`config.mk`:
```
export PLATFORM = ihp-sg13g2
export DESIGN_NAME = mb_axil_reg_slave
export DESIGN_NICKNAME = d
export VERILOG_FILES = /design/src/rtl/mb_axil_pkg.sv /design/src/rtl/mb_axil_reg_slave.sv
export SDC_FILE = /design/constraint.sdc
export NUM_CORES = 1
export LEC_CHECK = 0
export BUFFER_PORTS_ARGS = -buffer_cell sg13g2_buf_4
export CAP_MARGIN = 20
export CORE_MARGIN = 25
export CORE_UTILIZATION = 53
export DETAILED_ROUTE_END_ITERATION = 16
export PLACE_DENSITY = 0.9
export REMOVE_ABC_BUFFERS = 1
export SLEW_MARGIN = 20
export SYNTH_ARGS = -nofsm -noshare
export SYNTH_HDL_FRONTEND = slang
export SYNTH_SLANG_ARGS = --single-unit
```
`constraint.sdc`:
```
create_clock -name CLK -period 4.45 [get_ports CLK]
set_clock_uncertainty 0.05 [all_clocks]
set_input_delay 0.2225 -clock CLK [delete_from_list [all_inputs] [get_ports CLK]]
set_output_delay 0.2225 -clock CLK [all_outputs]
set_load 0.02 [all_outputs]
```
`src/rtl/mb_axil_pkg.sv`:
```
// Shared AXI4-Lite constants and the byte-lane merge used by register writes.
package mb_axil_pkg;

   localparam int DATA_W = 32;
   localparam int STRB_W = 4;

   localparam logic [1:0] RESP_OKAY   = 2'b00;
   localparam logic [1:0] RESP_SLVERR = 2'b10;

   // Replace only the byte lanes whose strobe bit is set.
   function automatic logic [DATA_W-1:0] merge_bytes(input logic [DATA_W-1:0] old_v,
                                                     input logic [DATA_W-1:0] new_v,
                                                     input logic [STRB_W-1:0] strb);
      logic [DATA_W-1:0] res;
      res = old_v;
      for (int b = 0; b < STRB_W; b++) begin
         if (strb[b]) res[8*b +: 8] = new_v[8*b +: 8];
      end
      return res;
   endfunction

endpackage

```
`src/rtl/mb_axil_reg_slave.sv`:
```
// AXI4-Lite register bank: NUM_REGS RW control words plus a read-only status word.
// Optional macro MB_AXIL_REG_IRQ_EN adds an IRQ_MASK register and a registered IRQ output.
module mb_axil_reg_slave
   import mb_axil_pkg::*;
#(
   parameter int ADDR_W   = 8,
   parameter int NUM_REGS = 4
) (
   input  logic                       CLK,
   input  logic                       RESET,
   input  logic [ADDR_W-1:0]          S_AXI_AWADDR,
   input  logic                       S_AXI_AWVALID,
   output logic                       S_AXI_AWREADY,
   input  logic [DATA_W-1:0]          S_AXI_WDATA,
   input  logic [STRB_W-1:0]          S_AXI_WSTRB,
   input  logic                       S_AXI_WVALID,
   output logic                       S_AXI_WREADY,
   output logic [1:0]                 S_AXI_BRESP,
   output logic                       S_AXI_BVALID,
   input  logic                       S_AXI_BREADY,
   input  logic [ADDR_W-1:0]          S_AXI_ARADDR,
   input  logic                       S_AXI_ARVALID,
   output logic                       S_AXI_ARREADY,
   output logic [DATA_W-1:0]          S_AXI_RDATA,
   output logic [1:0]                 S_AXI_RRESP,
   output logic                       S_AXI_RVALID,
   input  logic                       S_AXI_RREADY,
`ifdef MB_AXIL_REG_IRQ_EN
   output logic                       IRQ,
`endif
   output logic [DATA_W*NUM_REGS-1:0] REG_OUT,
   input  logic [DATA_W-1:0]          STATUS_IN
);

   localparam int IDX_W = ADDR_W - 2;
   localparam logic [IDX_W-1:0] STATUS_IDX = IDX_W'(NUM_REGS);
`ifdef MB_AXIL_REG_IRQ_EN
   localparam logic [IDX_W-1:0] MASK_IDX   = IDX_W'(NUM_REGS + 1);
   logic [DATA_W-1:0] irq_mask;
`endif

   logic [DATA_W-1:0] regs [NUM_REGS];
   logic              aw_full, w_full;
   logic [IDX_W-1:0]  aw_idx;
   logic [DATA_W-1:0] w_data;
   logic [STRB_W-1:0] w_strb;
   logic              aw_hs, w_hs, ar_hs, wr_ok;
   logic [IDX_W-1:0]  rd_idx;
   logic [DATA_W-1:0] rd_word;
   logic [1:0]        rd_resp;
   logic              unused_addr_bits;

   // A transfer happens on an edge where VALID and READY are both high; VALID
   // and payload then hold steady until that edge. READY is forced low in reset.
   assign S_AXI_AWREADY = !RESET && !aw_full && !S_AXI_BVALID;
   assign S_AXI_WREADY  = !RESET && !w_full  && !S_AXI_BVALID;
   assign S_AXI_ARREADY = !RESET && !S_AXI_RVALID;
   assign aw_hs = S_AXI_AWVALID && S_AXI_AWREADY;
   assign w_hs  = S_AXI_WVALID  && S_AXI_WREADY;
   assign ar_hs = S_AXI_ARVALID && S_AXI_ARREADY;
   assign rd_idx = S_AXI_ARADDR[ADDR_W-1:2];
   assign unused_addr_bits = ^{S_AXI_AWADDR[1:0], S_AXI_ARADDR[1:0]};

   for (genvar g = 0; g < NUM_REGS; g++) begin : g_out
      assign REG_OUT[DATA_W*g +: DATA_W] = regs[g];
   end

   always_comb begin
      wr_ok = (aw_idx < STATUS_IDX);
`ifdef MB_AXIL_REG_IRQ_EN
      if (aw_idx == MASK_IDX) wr_ok = 1'b1;
`endif
   end

   always_comb begin
      rd_word = '0;
      rd_resp = RESP_SLVERR;
      for (int i = 0; i < NUM_REGS; i++) begin
         if (rd_idx == IDX_W'(i)) begin
            rd_word = regs[i];
            rd_resp = RESP_OKAY;
         end
      end
      if (rd_idx == STATUS_IDX) begin
         rd_word = STATUS_IN;
         rd_resp = RESP_OKAY;
      end
`ifdef MB_AXIL_REG_IRQ_EN
      if (rd_idx == MASK_IDX) begin
         rd_word = irq_mask;
         rd_resp = RESP_OKAY;
      end
`endif
   end

   // Commit happens the edge after both holding slots are full.
   always_ff @(posedge CLK or posedge RESET) begin
      if (RESET) begin
         aw_full      <= 1'b0;
         w_full       <= 1'b0;
         aw_idx       <= '0;
         w_data       <= '0;
         w_strb       <= '0;
         S_AXI_BVALID <= 1'b0;
         S_AXI_BRESP  <= RESP_OKAY;
         for (int i = 0; i < NUM_REGS; i++) regs[i] <= '0;
`ifdef MB_AXIL_REG_IRQ_EN
         irq_mask     <= '0;
`endif
      end else begin
         if (S_AXI_BVALID && S_AXI_BREADY) S_AXI_BVALID <= 1'b0;
         if (aw_full && w_full) begin
            aw_full      <= 1'b0;
            w_full       <= 1'b0;
            S_AXI_BVALID <= 1'b1;
            S_AXI_BRESP  <= wr_ok ? RESP_OKAY : RESP_SLVERR;
            for (int i = 0; i < NUM_REGS; i++) begin
               if (aw_idx == IDX_W'(i)) regs[i] <= merge_bytes(regs[i], w_data, w_strb);
            end
`ifdef MB_AXIL_REG_IRQ_EN
            if (aw_idx == MASK_IDX) irq_mask <= merge_bytes(irq_mask, w_data, w_strb);
`endif
         end else begin
            if (aw_hs) begin
               aw_full <= 1'b1;
               aw_idx  <= S_AXI_AWADDR[ADDR_W-1:2];
            end
            if (w_hs) begin
               w_full <= 1'b1;
               w_data <= S_AXI_WDATA;
               w_strb <= S_AXI_WSTRB;
            end
         end
      end
   end

   always_ff @(posedge CLK or posedge RESET) begin
      if (RESET) begin
         S_AXI_RVALID <= 1'b0;
         S_AXI_RDATA  <= '0;
         S_AXI_RRESP  <= RESP_OKAY;
      end else if (ar_hs) begin
         S_AXI_RVALID <= 1'b1;
         S_AXI_RDATA  <= rd_word;
         S_AXI_RRESP  <= rd_resp;
      end else if (S_AXI_RVALID && S_AXI_RREADY) begin
         S_AXI_RVALID <= 1'b0;
      end
   end

`ifdef MB_AXIL_REG_IRQ_EN
   always_ff @(posedge CLK or posedge RESET) begin
      if (RESET) IRQ <= 1'b0;
      else       IRQ <= |(STATUS_IN & irq_mask);
   end
`endif

endmodule

```
==> results of run 1 <==
## cells by family after synthesis
logic type | after synthesis | synth area share
AO/OA/AOI/OAI | 102 | 0.0623
buffers and inverters | 88 | 0.0514
flip-flops | 208 | 0.609
multiplexers | 234 | 0.256
other | 1 | 0.000434
AND/OR/NAND/NOR | 40 | 0.0211
## per-layer routing
layer	track usage	vias up	wire length [um]
Metal1	-	3207	-
Metal2	0.232	2883	19700
Metal3	0.157	101	17600
Metal4	0.00568	0	1070
Metal5	0	-	0
## worst reg2reg max path: cells and delay by family, from the launching register on
| family | cells | stage delay, ps |
|---|---|---|
| buf+inv | 2 | 550 |
| flops | 1 | 250 |
| mux | 1 | 190 |
| simple gates | 2 | 700 |
## sequential cells by signal, summed over array words and instances (netlist names)
signal and count:
w_data 32, S_AXI_RVALID 1, S_AXI_BVALID 1, w_strb 4, aw_full 1, S_AXI_BRESP 1
aw_idx 6, REG_OUT 128, w_full 1, S_AXI_RDATA 32, S_AXI_RRESP 1
## synthesized netlist by cell type (all sizes together), types with 2 or more instances
| library cell | number |
|---|---|
| a21oi | 32 |
| a22oi | 64 |
| and2 | 2 |
| buf | 50 |
| dfrbpq | 208 |
| inv | 38 |
| mux2 | 234 |
| nand2 | 5 |
| nand3 | 6 |
| nand3b | 2 |
| nor2 | 13 |
| nor2b | 2 |
| nor3 | 3 |
| nor4 | 3 |
| o21ai | 5 |
| or2 | 4 |
## how the worst max path moves through the flow
stage | from | to | slack [ps] | cells after the start
global route | w_full$_DFFE_PP0P_ | w_data[22]$_DFFE_PP0P_ | 2460 | 5
CTS | w_full$_DFFE_PP0P_ | w_data[22]$_DFFE_PP0P_ | 2560 | 5
finish | w_full$_DFFE_PP0P_ | w_data[22]$_DFFE_PP0P_ | 2600 | 5
detailed placement | RESET | w_data[22]$_DFFE_PP0P_ | 2570 | 6
floorplan | RESET | REG_OUT[0]$_DFFE_PP0P_ | 450 | 1
global placement | RESET | w_strb[2]$_DFFE_PP0P_ | 2570 | 6
## area by class of cell
type / instances / area (um^2) / area share
flip-flops and latches: 208 / 10200 / 0.470
tie cells: 2 / 14.5 / 0.000670
clock buffers: 33 / 1390 / 0.0641
inverters: 38 / 207 / 0.00955
multi-input cells: 376 / 5680 / 0.262
repair buffers: 324 / 4190 / 0.193
## through the flow
stage	setup WS, ps	power [mW]	hold WS (ps)	std cells
after global placement	2570	4.62	226	948
final	2600	6.14	20.7	981
after global routing	2460	6.34	0.517	981
after CTS	2560	6.17	2.70	981
after floorplan	446	4.06	246	624
after detailed placement	2570	4.66	231	948
## placed cells by master (no fill, tap or decap)
master	netlist	routed
mux2_1	217	217
nor2_1	13	13
nand3_1	6	6
nor3_1	3	3
inv_1	38	38
nand3b_1	2	2
o21ai_1	5	5
buf_1	19	71
and2_1	2	2
nor4_1	2	2
a22oi_1	64	64
a21oi_1	32	32
or2_1	4	4
mux2_2	17	17
buf_16	0	28
dfrbpq_1	208	208
nor2b_1	2	2
nand2_1	5	5
buf_8	15	5
buf_4	3	253
tielo	1	2
a21o_1	1	1
nor4_2	1	1
## where the power goes
| group | switching (mW) | internal [mW] |
|---|---|---|
| combinational | 0.468 | 0.636 |
| sequential | 0.308 | 3.22 |
| clock | 0.523 | 0.991 |
| total | 1.30 | 4.85 |
==> impl_metrics.tcl, run 1 <==
set metrics [dict create \
    slowest_stage "nand2_1" \
    worst_slew_pin_slew_ps 668 \
    die_h_um 228 \
    ys_seq_elements 208 \
    status "finished, final reports clean" \
    n_antenna_cell 0 \
    reg2regPathDepth 5 \
    critical_path.most_common_cell "buf_1" \
    ctsLongestPathBuffers 3 \
    layout-drive-gt1-share 0.310 \
    grt_max_degree 9 \
    antenna_found_initial 0 \
    hp-class "input pin to register" \
    place_area_mm2 0.0203 \
    tap_cells 0 \
    n_fill_cell 1231 \
    drt_wl_total_mm 38.4 \
    clk_pin_slew_ps 30 \
    syn_area_mm2 0.0167 \
    max-vdd-ir-drop_mv 2.43 \
    slew_viol_final 0 \
    dp_hpwl_mm 30.3 \
    core_mm2 0.0308 \
    clk_latency_ps 300 \
    ys_types 23 \
    yosysWarnings 1 \
    synth-main-ff-cell "dfrbpq_1" \
    synth_top_area_share 0.609 \
    grt_pass1_vias 6687 \
    io_pins 260 \
    cts_setup_buffers 0 \
    cp_top_family "simple AND/OR/NAND/NOR gates" \
    num_vias 6191 \
    synth_cells 673 \
    period_minus_slack_ps 1850 \
    relSlewSlack 0.733 \
    cts_buffers 31 \
    grt_pass1_wl_mm 55.7 \
    grt-ovfl-total 0 \
    hold_buffers 0 \
    worstHoldPathCells 2 \
    cp-end-kind "register" \
    slowest_delay_ps 460 \
    fin_nets 1072 \
    drtAntennaViolNets 0 \
    tns_ps 0 \
    max_cap_viol_count 0 \
    htreeDepth 2 \
    clock_sinks 208 \
    final_util 0.703 \
    worstPathArrival_ps 1970 \
    cellPowerDensity_mw_per_mm2 284 \
    final_hold_viol_count 0 \
    drv_fanout 0 \
    synth_top_cell_by_area "dfrbpq_1" \
    synth.avg_cell_area_um2 24.9 \
    gp_congestion 0.610 \
    cts_tree "done" \
    r2r_slack_ps 2600 \
    rsz0062_at_grt "no" \
    dieArea_mm2 0.0518 \
    seq_area_frac_synth 0.609 \
    cp.required_ps 4570 \
    fmax_ghz 0.540 \
    worst-path-buf-inv 2 \
    die_w_um 228 \
    leakagePower_nw 783 \
    wire_per_inst_um 39.1 \
    syn2layout_area_growth_pct 29.5 \
    crit_type "register to register" \
    final.period_utilization 0.416 \
    hold_start "S_AXI_RREADY" \
    io_buffer_count 253 \
    synth.area.top_cells "dfrbpq_1, mux2_1, a22oi_1" \
    track_usage 0.0965 \
    vias_per_cell 6.31 \
    startpoint_type "register" \
    start_util 0.543 \
    cp_cell_sequence "nor3_1 -> nand2_1 -> buf_1 -> buf_1 -> mux2_1" \
    first_iter_violations 313 \
    hold_path_end "S_AXI_RVALID$_DFFE_PP0P_" \
    crit_fanout 8 \
    rr_endpoint "w_data[22]$_DFFE_PP0P_" \
    setup_viol 0 \
    rows 46 \
    reg2reg_from "w_full$_DFFE_PP0P_" \
    ctsResizeCount 0 \
    firstDrtPassIters 4 \
    clockRootBuffer "buf_8" \
    drcViolationCount 0 \
    postLayoutCellArea_mm2 0.0217 \
]
No activity file was read; power rests on OpenSTA's default activity.
==> inputs of run 2 (changes only) <==
--- a/config.mk
+++ b/config.mk
@@ -5,12 +5,13 @@
 export SDC_FILE = /design/constraint.sdc
 export NUM_CORES = 1
 export LEC_CHECK = 0
+export ABC_AREA = 1
 export BUFFER_PORTS_ARGS = -buffer_cell sg13g2_buf_4
 export CAP_MARGIN = 20
 export CORE_MARGIN = 25
-export CORE_UTILIZATION = 53
+export CORE_UTILIZATION = 49
 export DETAILED_ROUTE_END_ITERATION = 16
-export PLACE_DENSITY = 0.9
+export PLACE_DENSITY = 0.86
 export REMOVE_ABC_BUFFERS = 1
 export SLEW_MARGIN = 20
 export SYNTH_ARGS = -nofsm -noshare
==> constraint.sdc (replaced) <==
create_clock -name CLK -period 1.65 [get_ports CLK]
set_clock_uncertainty 0.05 [all_clocks]
set_input_delay 0.0825 -clock CLK [delete_from_list [all_inputs] [get_ports CLK]]
set_output_delay 0.0825 -clock CLK [all_outputs]
set_load 0.02 [all_outputs]
==> impl_metrics.tcl, run 2 <==
set metrics [dict create \
    status "finished, final reports clean" \
    drcViolationCount 0 \
    worst_slew_pin_slew_ps 350 \
    switchingPower_mw 3.64 \
    hold_buffers 46 \
    final_common_cell "buf_4" \
    grt-ovfl-total 0 \
    crit_type "register to register" \
    place_area_mm2 0.0223 \
    synth-main-ff-cell "dfrbpq_1" \
    drv_fanout 0 \
    syn2layout_area_growth_pct 33.7 \
    firstDrtPassIters 4 \
    swShare 0.226 \
    die_h_um 243 \
    wire_per_inst_um 31.4 \
    cts_setup_buffers 0 \
    die_w_um 243 \
    yosysWarnings 1 \
    htreeDepth 2 \
    start_util 0.503 \
    num_vias 9688 \
    p_int_mw 12.5 \
    max-vdd-ir-drop_mv 8.40 \
    p_seq_frac 0.556 \
    synth.area.top_cells "dfrbpq_1, nor3_1, o21ai_1" \
    antenna_found_initial 0 \
    ctsLongestPathBuffers 3 \
    p_clk_frac 0.255 \
    startpoint_type "register" \
    rsz0062_at_grt "no" \
    hp-class "input pin to register" \
    rows 50 \
    fin_cells 1595 \
    tap_cells 0 \
    vias_per_cell 6.07 \
    fin_ws_ps 115 \
    gp_congestion 0.569 \
    seq_area_frac_synth 0.556 \
    fin_nets 1686 \
    grt_pass1_vias 9372 \
    worstPathArrival_ps 1640 \
    slew_viol_final 0 \
    synth.avg_cell_area_um2 15.5 \
    postLayoutCellArea_mm2 0.0245 \
    drtAntennaViolNets 0 \
    io_pins 260 \
    largest_reg_flops 128 \
    place_ws_ps 138 \
    cts_buffers 31 \
    dieArea_mm2 0.0592 \
    n_antenna_cell 0 \
    p_comb_frac 0.189 \
    numPlacedInstances 1514 \
    cellPowerDensity_mw_per_mm2 657 \
    clk_pin_slew_ps 30 \
    tns_ps 0 \
    synthTopCellsByCount "dfrbpq_1, inv_1, nand2_1, nor3_1, nor2_1" \
    setup_viol 0 \
    clock_sinks 208 \
    clockRootBuffer "buf_8" \
    cp.required_ps 1760 \
    dp_hpwl_mm 38.9 \
    leakagePower_nw 957 \
    final.period_utilization 0.930 \
    fmax_ghz 0.652 \
    synth.most_common_cell "dfrbpq_1" \
    track_usage 0.109 \
    grt_max_degree 9 \
    layout-drive-gt1-share 0.219 \
    ctsResizeCount 0 \
    n_fill_cell 1685 \
    clk_latency_ps 300 \
    synth_top_area_share 0.556 \
    drt_wl_total_mm 50.1 \
    syn_area_mm2 0.0183 \
    synth_top_cell_by_area "dfrbpq_1" \
    cp-end-kind "register" \
    cts_tree "done" \
    crit_fanout 8 \
    synth_cells 1181 \
    max_cap_viol_count 0 \
    final_util 0.673 \
    ys_seq_elements 208 \
    core_mm2 0.0364 \
    grt_pass1_wl_mm 73.0 \
    io_buffer_count 253 \
    final_hold_viol_count 0 \
    final_cell_mix "buf_4, dfrbpq_1, inv_1" \
    relSlewSlack 0.860 \
    period_minus_slack_ps 1530 \
    first_iter_violations 837 \
    ys_types 21 \
]
## run 2: kinds of logic after synthesis
family                 Yosys count  share of synthesized area
AO/OA/AOI/OAI                  199                     0.0986
buffers and inverters          233                     0.0930
flip-flops                     208                      0.556
multiplexers                     9                    0.00911
other                            1                   0.000396
AND/OR/NAND/NOR                531                      0.243
## run 2: final cells by class
type	count	area, um^2	share of cell area
Clock buffer	33	1390	0.0567
Inverter	168	918	0.0375
Multi-Input combinational cell	739	6410	0.262
Sequential cell	208	10200	0.416
Tie cell	2	14.5	0.000593
Timing Repair Buffer	445	5560	0.227
## run 2: layer usage
metal | GRT usage | wire length (um) | up-vias
Metal4 | 0.0124 | 4020 | 6
Metal5 | 0 | 22 | -
Metal2 | 0.280 | 25700 | 4463
Metal1 | - | - | 4728
Metal3 | 0.159 | 20400 | 491
## run 2: worst paths after layout
kind	start	end	slack (ps)	depth (start not counted)
min in group asynchronous	RESET	aw_idx[2]$_DFFE_PP0P_	160	3
max in group asynchronous	RESET	REG_OUT[94]$_DFFE_PP0P_	880	5
hold reg to reg	aw_idx[3]$_DFFE_PP0P_	aw_idx[3]$_DFFE_PP0P_	230	2
setup / recovery	aw_idx[4]$_DFFE_PP0P_	REG_OUT[125]$_DFFE_PP0P_	120	7
setup reg to reg	aw_idx[4]$_DFFE_PP0P_	REG_OUT[125]$_DFFE_PP0P_	120	7
hold / removal	STATUS_IN[15]	S_AXI_RDATA[15]$_DFFE_PP0P_	30	4
## run 2: power by group through the flow
stage	Sequential, mW	Combinational [mW]	Clock (mW)
after detailed placement	8.99	2.96	0
after floorplan	9.28	1.12	0
after CTS	8.94	3.05	4.13
after global routing	9.04	3.31	4.32
final	8.95	3.04	4.10
after global placement	8.96	2.86	0
## run 2: through the flow
step	power [mW]	hold WS, ps
2_1_floorplan	10.4	106
3_3_place_gp	11.8	179
3_5_place_dp	11.9	179
4_1_cts	16.1	1.82
5_1_grt	16.7	7.85
6_report	16.1	31.7
## run 2: critical path, stage by stage (launching register included)
cell and delay, ps:
dfrbpq_1 190, nor2_2 60, nand3_1 140, buf_1 160, nor3_2 230, nand2_2 240
buf_1 200, o21ai_1 140
==> inputs of run 3 (changes only) <==
--- a/config.mk
+++ b/config.mk
@@ -12,6 +12,7 @@
 export CORE_UTILIZATION = 49
 export DETAILED_ROUTE_END_ITERATION = 16
 export PLACE_DENSITY = 0.86
+export RECOVER_POWER = 25
 export REMOVE_ABC_BUFFERS = 1
 export SLEW_MARGIN = 20
 export SYNTH_ARGS = -nofsm -noshare
==> impl_metrics.tcl, run 3 (synthesis results as in run 2) <==
set metrics [dict create \
    status "finished, final reports clean" \
    critical_path.most_common_cell "buf_1" \
    drcViolationCount 0 \
    final.period_utilization 0.932 \
    numPlacedInstances 1514 \
    leakagePower_nw 958 \
    cts_setup_buffers 0 \
    reg2reg_from "aw_idx[4]$_DFFE_PP0P_" \
    fmax_ghz 0.650 \
    rows 50 \
    syn2layout_area_growth_pct 33.4 \
    track_usage 0.109 \
    crit_fanout 8 \
    clockRootBuffer "buf_8" \
    antenna_found_initial 0 \
    tns_ps 0 \
    final_hold_viol_count 0 \
    drt_wl_total_mm 50.0 \
    firstDrtPassIters 4 \
    hold_path_end "S_AXI_RDATA[15]$_DFFE_PP0P_" \
    n_antenna_cell 0 \
    num_vias 9696 \
    largest_reg_flops 128 \
    dieArea_mm2 0.0592 \
    worst-path-buf-inv 2 \
    postLayoutCellArea_mm2 0.0244 \
    cp-end-kind "register" \
    hold_buffers 46 \
    ctsResizeCount 0 \
    fin_cells 1595 \
    slowest_delay_ps 250 \
    io_pins 260 \
    hold_start "STATUS_IN[15]" \
    start_util 0.503 \
    max_cap_viol_count 0 \
    wire_per_inst_um 31.4 \
    final_cell_mix "buf_4, dfrbpq_1, inv_1" \
    grt-ovfl-total 0 \
    drv_fanout 0 \
    first_iter_violations 853 \
    place_area_mm2 0.0223 \
    worstPathArrival_ps 1650 \
    cp_top_family "simple AND/OR/NAND/NOR gates" \
    tap_cells 0 \
    drtAntennaViolNets 0 \
    place_ws_ps 138 \
    clock_sinks 208 \
    cts_tree "done" \
    worstHoldPathCells 4 \
    startpoint_type "register" \
    grt_pass1_wl_mm 73.0 \
    cts_buffers 31 \
    n_fill_cell 1692 \
    vias_per_cell 6.08 \
    rsz0062_at_grt "no" \
    relSlewSlack 0.860 \
    worst_slew_pin_slew_ps 350 \
    fin_ws_ps 113 \
    period_minus_slack_ps 1540 \
    cp.required_ps 1760 \
    max-vdd-ir-drop_mv 8.37 \
    grt_pass1_vias 9372 \
    final_common_cell "buf_4" \
    die_h_um 243 \
    rr_endpoint "REG_OUT[114]$_DFFE_PP0P_" \
    cp_cell_sequence "nor2_2 -> nand3_1 -> buf_1 -> nor3_2 -> nand2_2 -> buf_1 -> o21ai_1" \
    die_w_um 243 \
    cellPowerDensity_mw_per_mm2 658 \
    hp-class "input pin to register" \
    setup_viol 0 \
    r2r_slack_ps 110 \
    reg2regPathDepth 7 \
    grt_max_degree 9 \
    crit_type "register to register" \
    fin_nets 1686 \
    htreeDepth 2 \
    layout-drive-gt1-share 0.213 \
    core_mm2 0.0364 \
    gp_congestion 0.569 \
    slew_viol_final 0 \
    clk_pin_slew_ps 30 \
    io_buffer_count 253 \
    dp_hpwl_mm 38.9 \
    slowest_stage "nand2_2" \
    clk_latency_ps 300 \
    ctsLongestPathBuffers 3 \
    power.total_mw 16.1 \
]
## run 3: worst max path at each step
stage	depth (start not counted)	slack (ps)	from	to
after detailed placement	7	140	aw_idx[4]$_DFFE_PP0P_	REG_OUT[114]$_DFFE_PP0P_
after floorplan	1	-2210	RESET	REG_OUT[0]$_DFFE_PP0P_
after global placement	8	190	aw_idx[4]$_DFFE_PP0P_	REG_OUT[116]$_DFFE_PP0P_
after global routing	7	10	aw_idx[4]$_DFFE_PP0P_	REG_OUT[125]$_DFFE_PP0P_
after CTS	7	110	aw_idx[4]$_DFFE_PP0P_	REG_OUT[125]$_DFFE_PP0P_
final	7	110	aw_idx[4]$_DFFE_PP0P_	REG_OUT[114]$_DFFE_PP0P_
## run 3: area by class of cell
class / instances / area, um^2 / share of cell area
sequential: 208 / 10200 / 0.417
tie: 2 / 14.5 / 0.000594
timing repair buffer: 445 / 5510 / 0.226
multi-input combinational: 739 / 6410 / 0.262
inverter: 168 / 918 / 0.0376
clock buffer: 33 / 1390 / 0.0568
## run 3: where the power goes
part           switching (mW)  internal (mW)  total (mW)
sequential              0.524           8.43        8.95
combinational            1.68           1.35        3.03
clock                    1.44           2.67        4.11
## run 3: worst register-to-register path, stage delays in order (launching register included)
cell and delay (ps):
dfrbpq_1 180, nor2_2 60, nand3_1 140, buf_1 160, nor3_2 230, nand2_2 260, buf_1 200, o21ai_1 120
## run 3: through the flow
stage | util | hold WS [ps]
final | 0.672 | 31.5
after global routing | 0.672 | 7.85
after CTS | 0.672 | 1.82
after detailed placement | 0.613 | 179
after global placement | 0.613 | 179
after floorplan | - | 106
## run 3: routing by layer
metal | wire length, um | part of all wire | vias up | GRT usage
Metal5 | 4 | 0.000080 | - | 0
Metal4 | 4130 | 0.083 | 4 | 0.0124
Metal3 | 20400 | 0.41 | 480 | 0.159
Metal2 | 25500 | 0.51 | 4482 | 0.280
Metal1 | - | - | 4730 | -
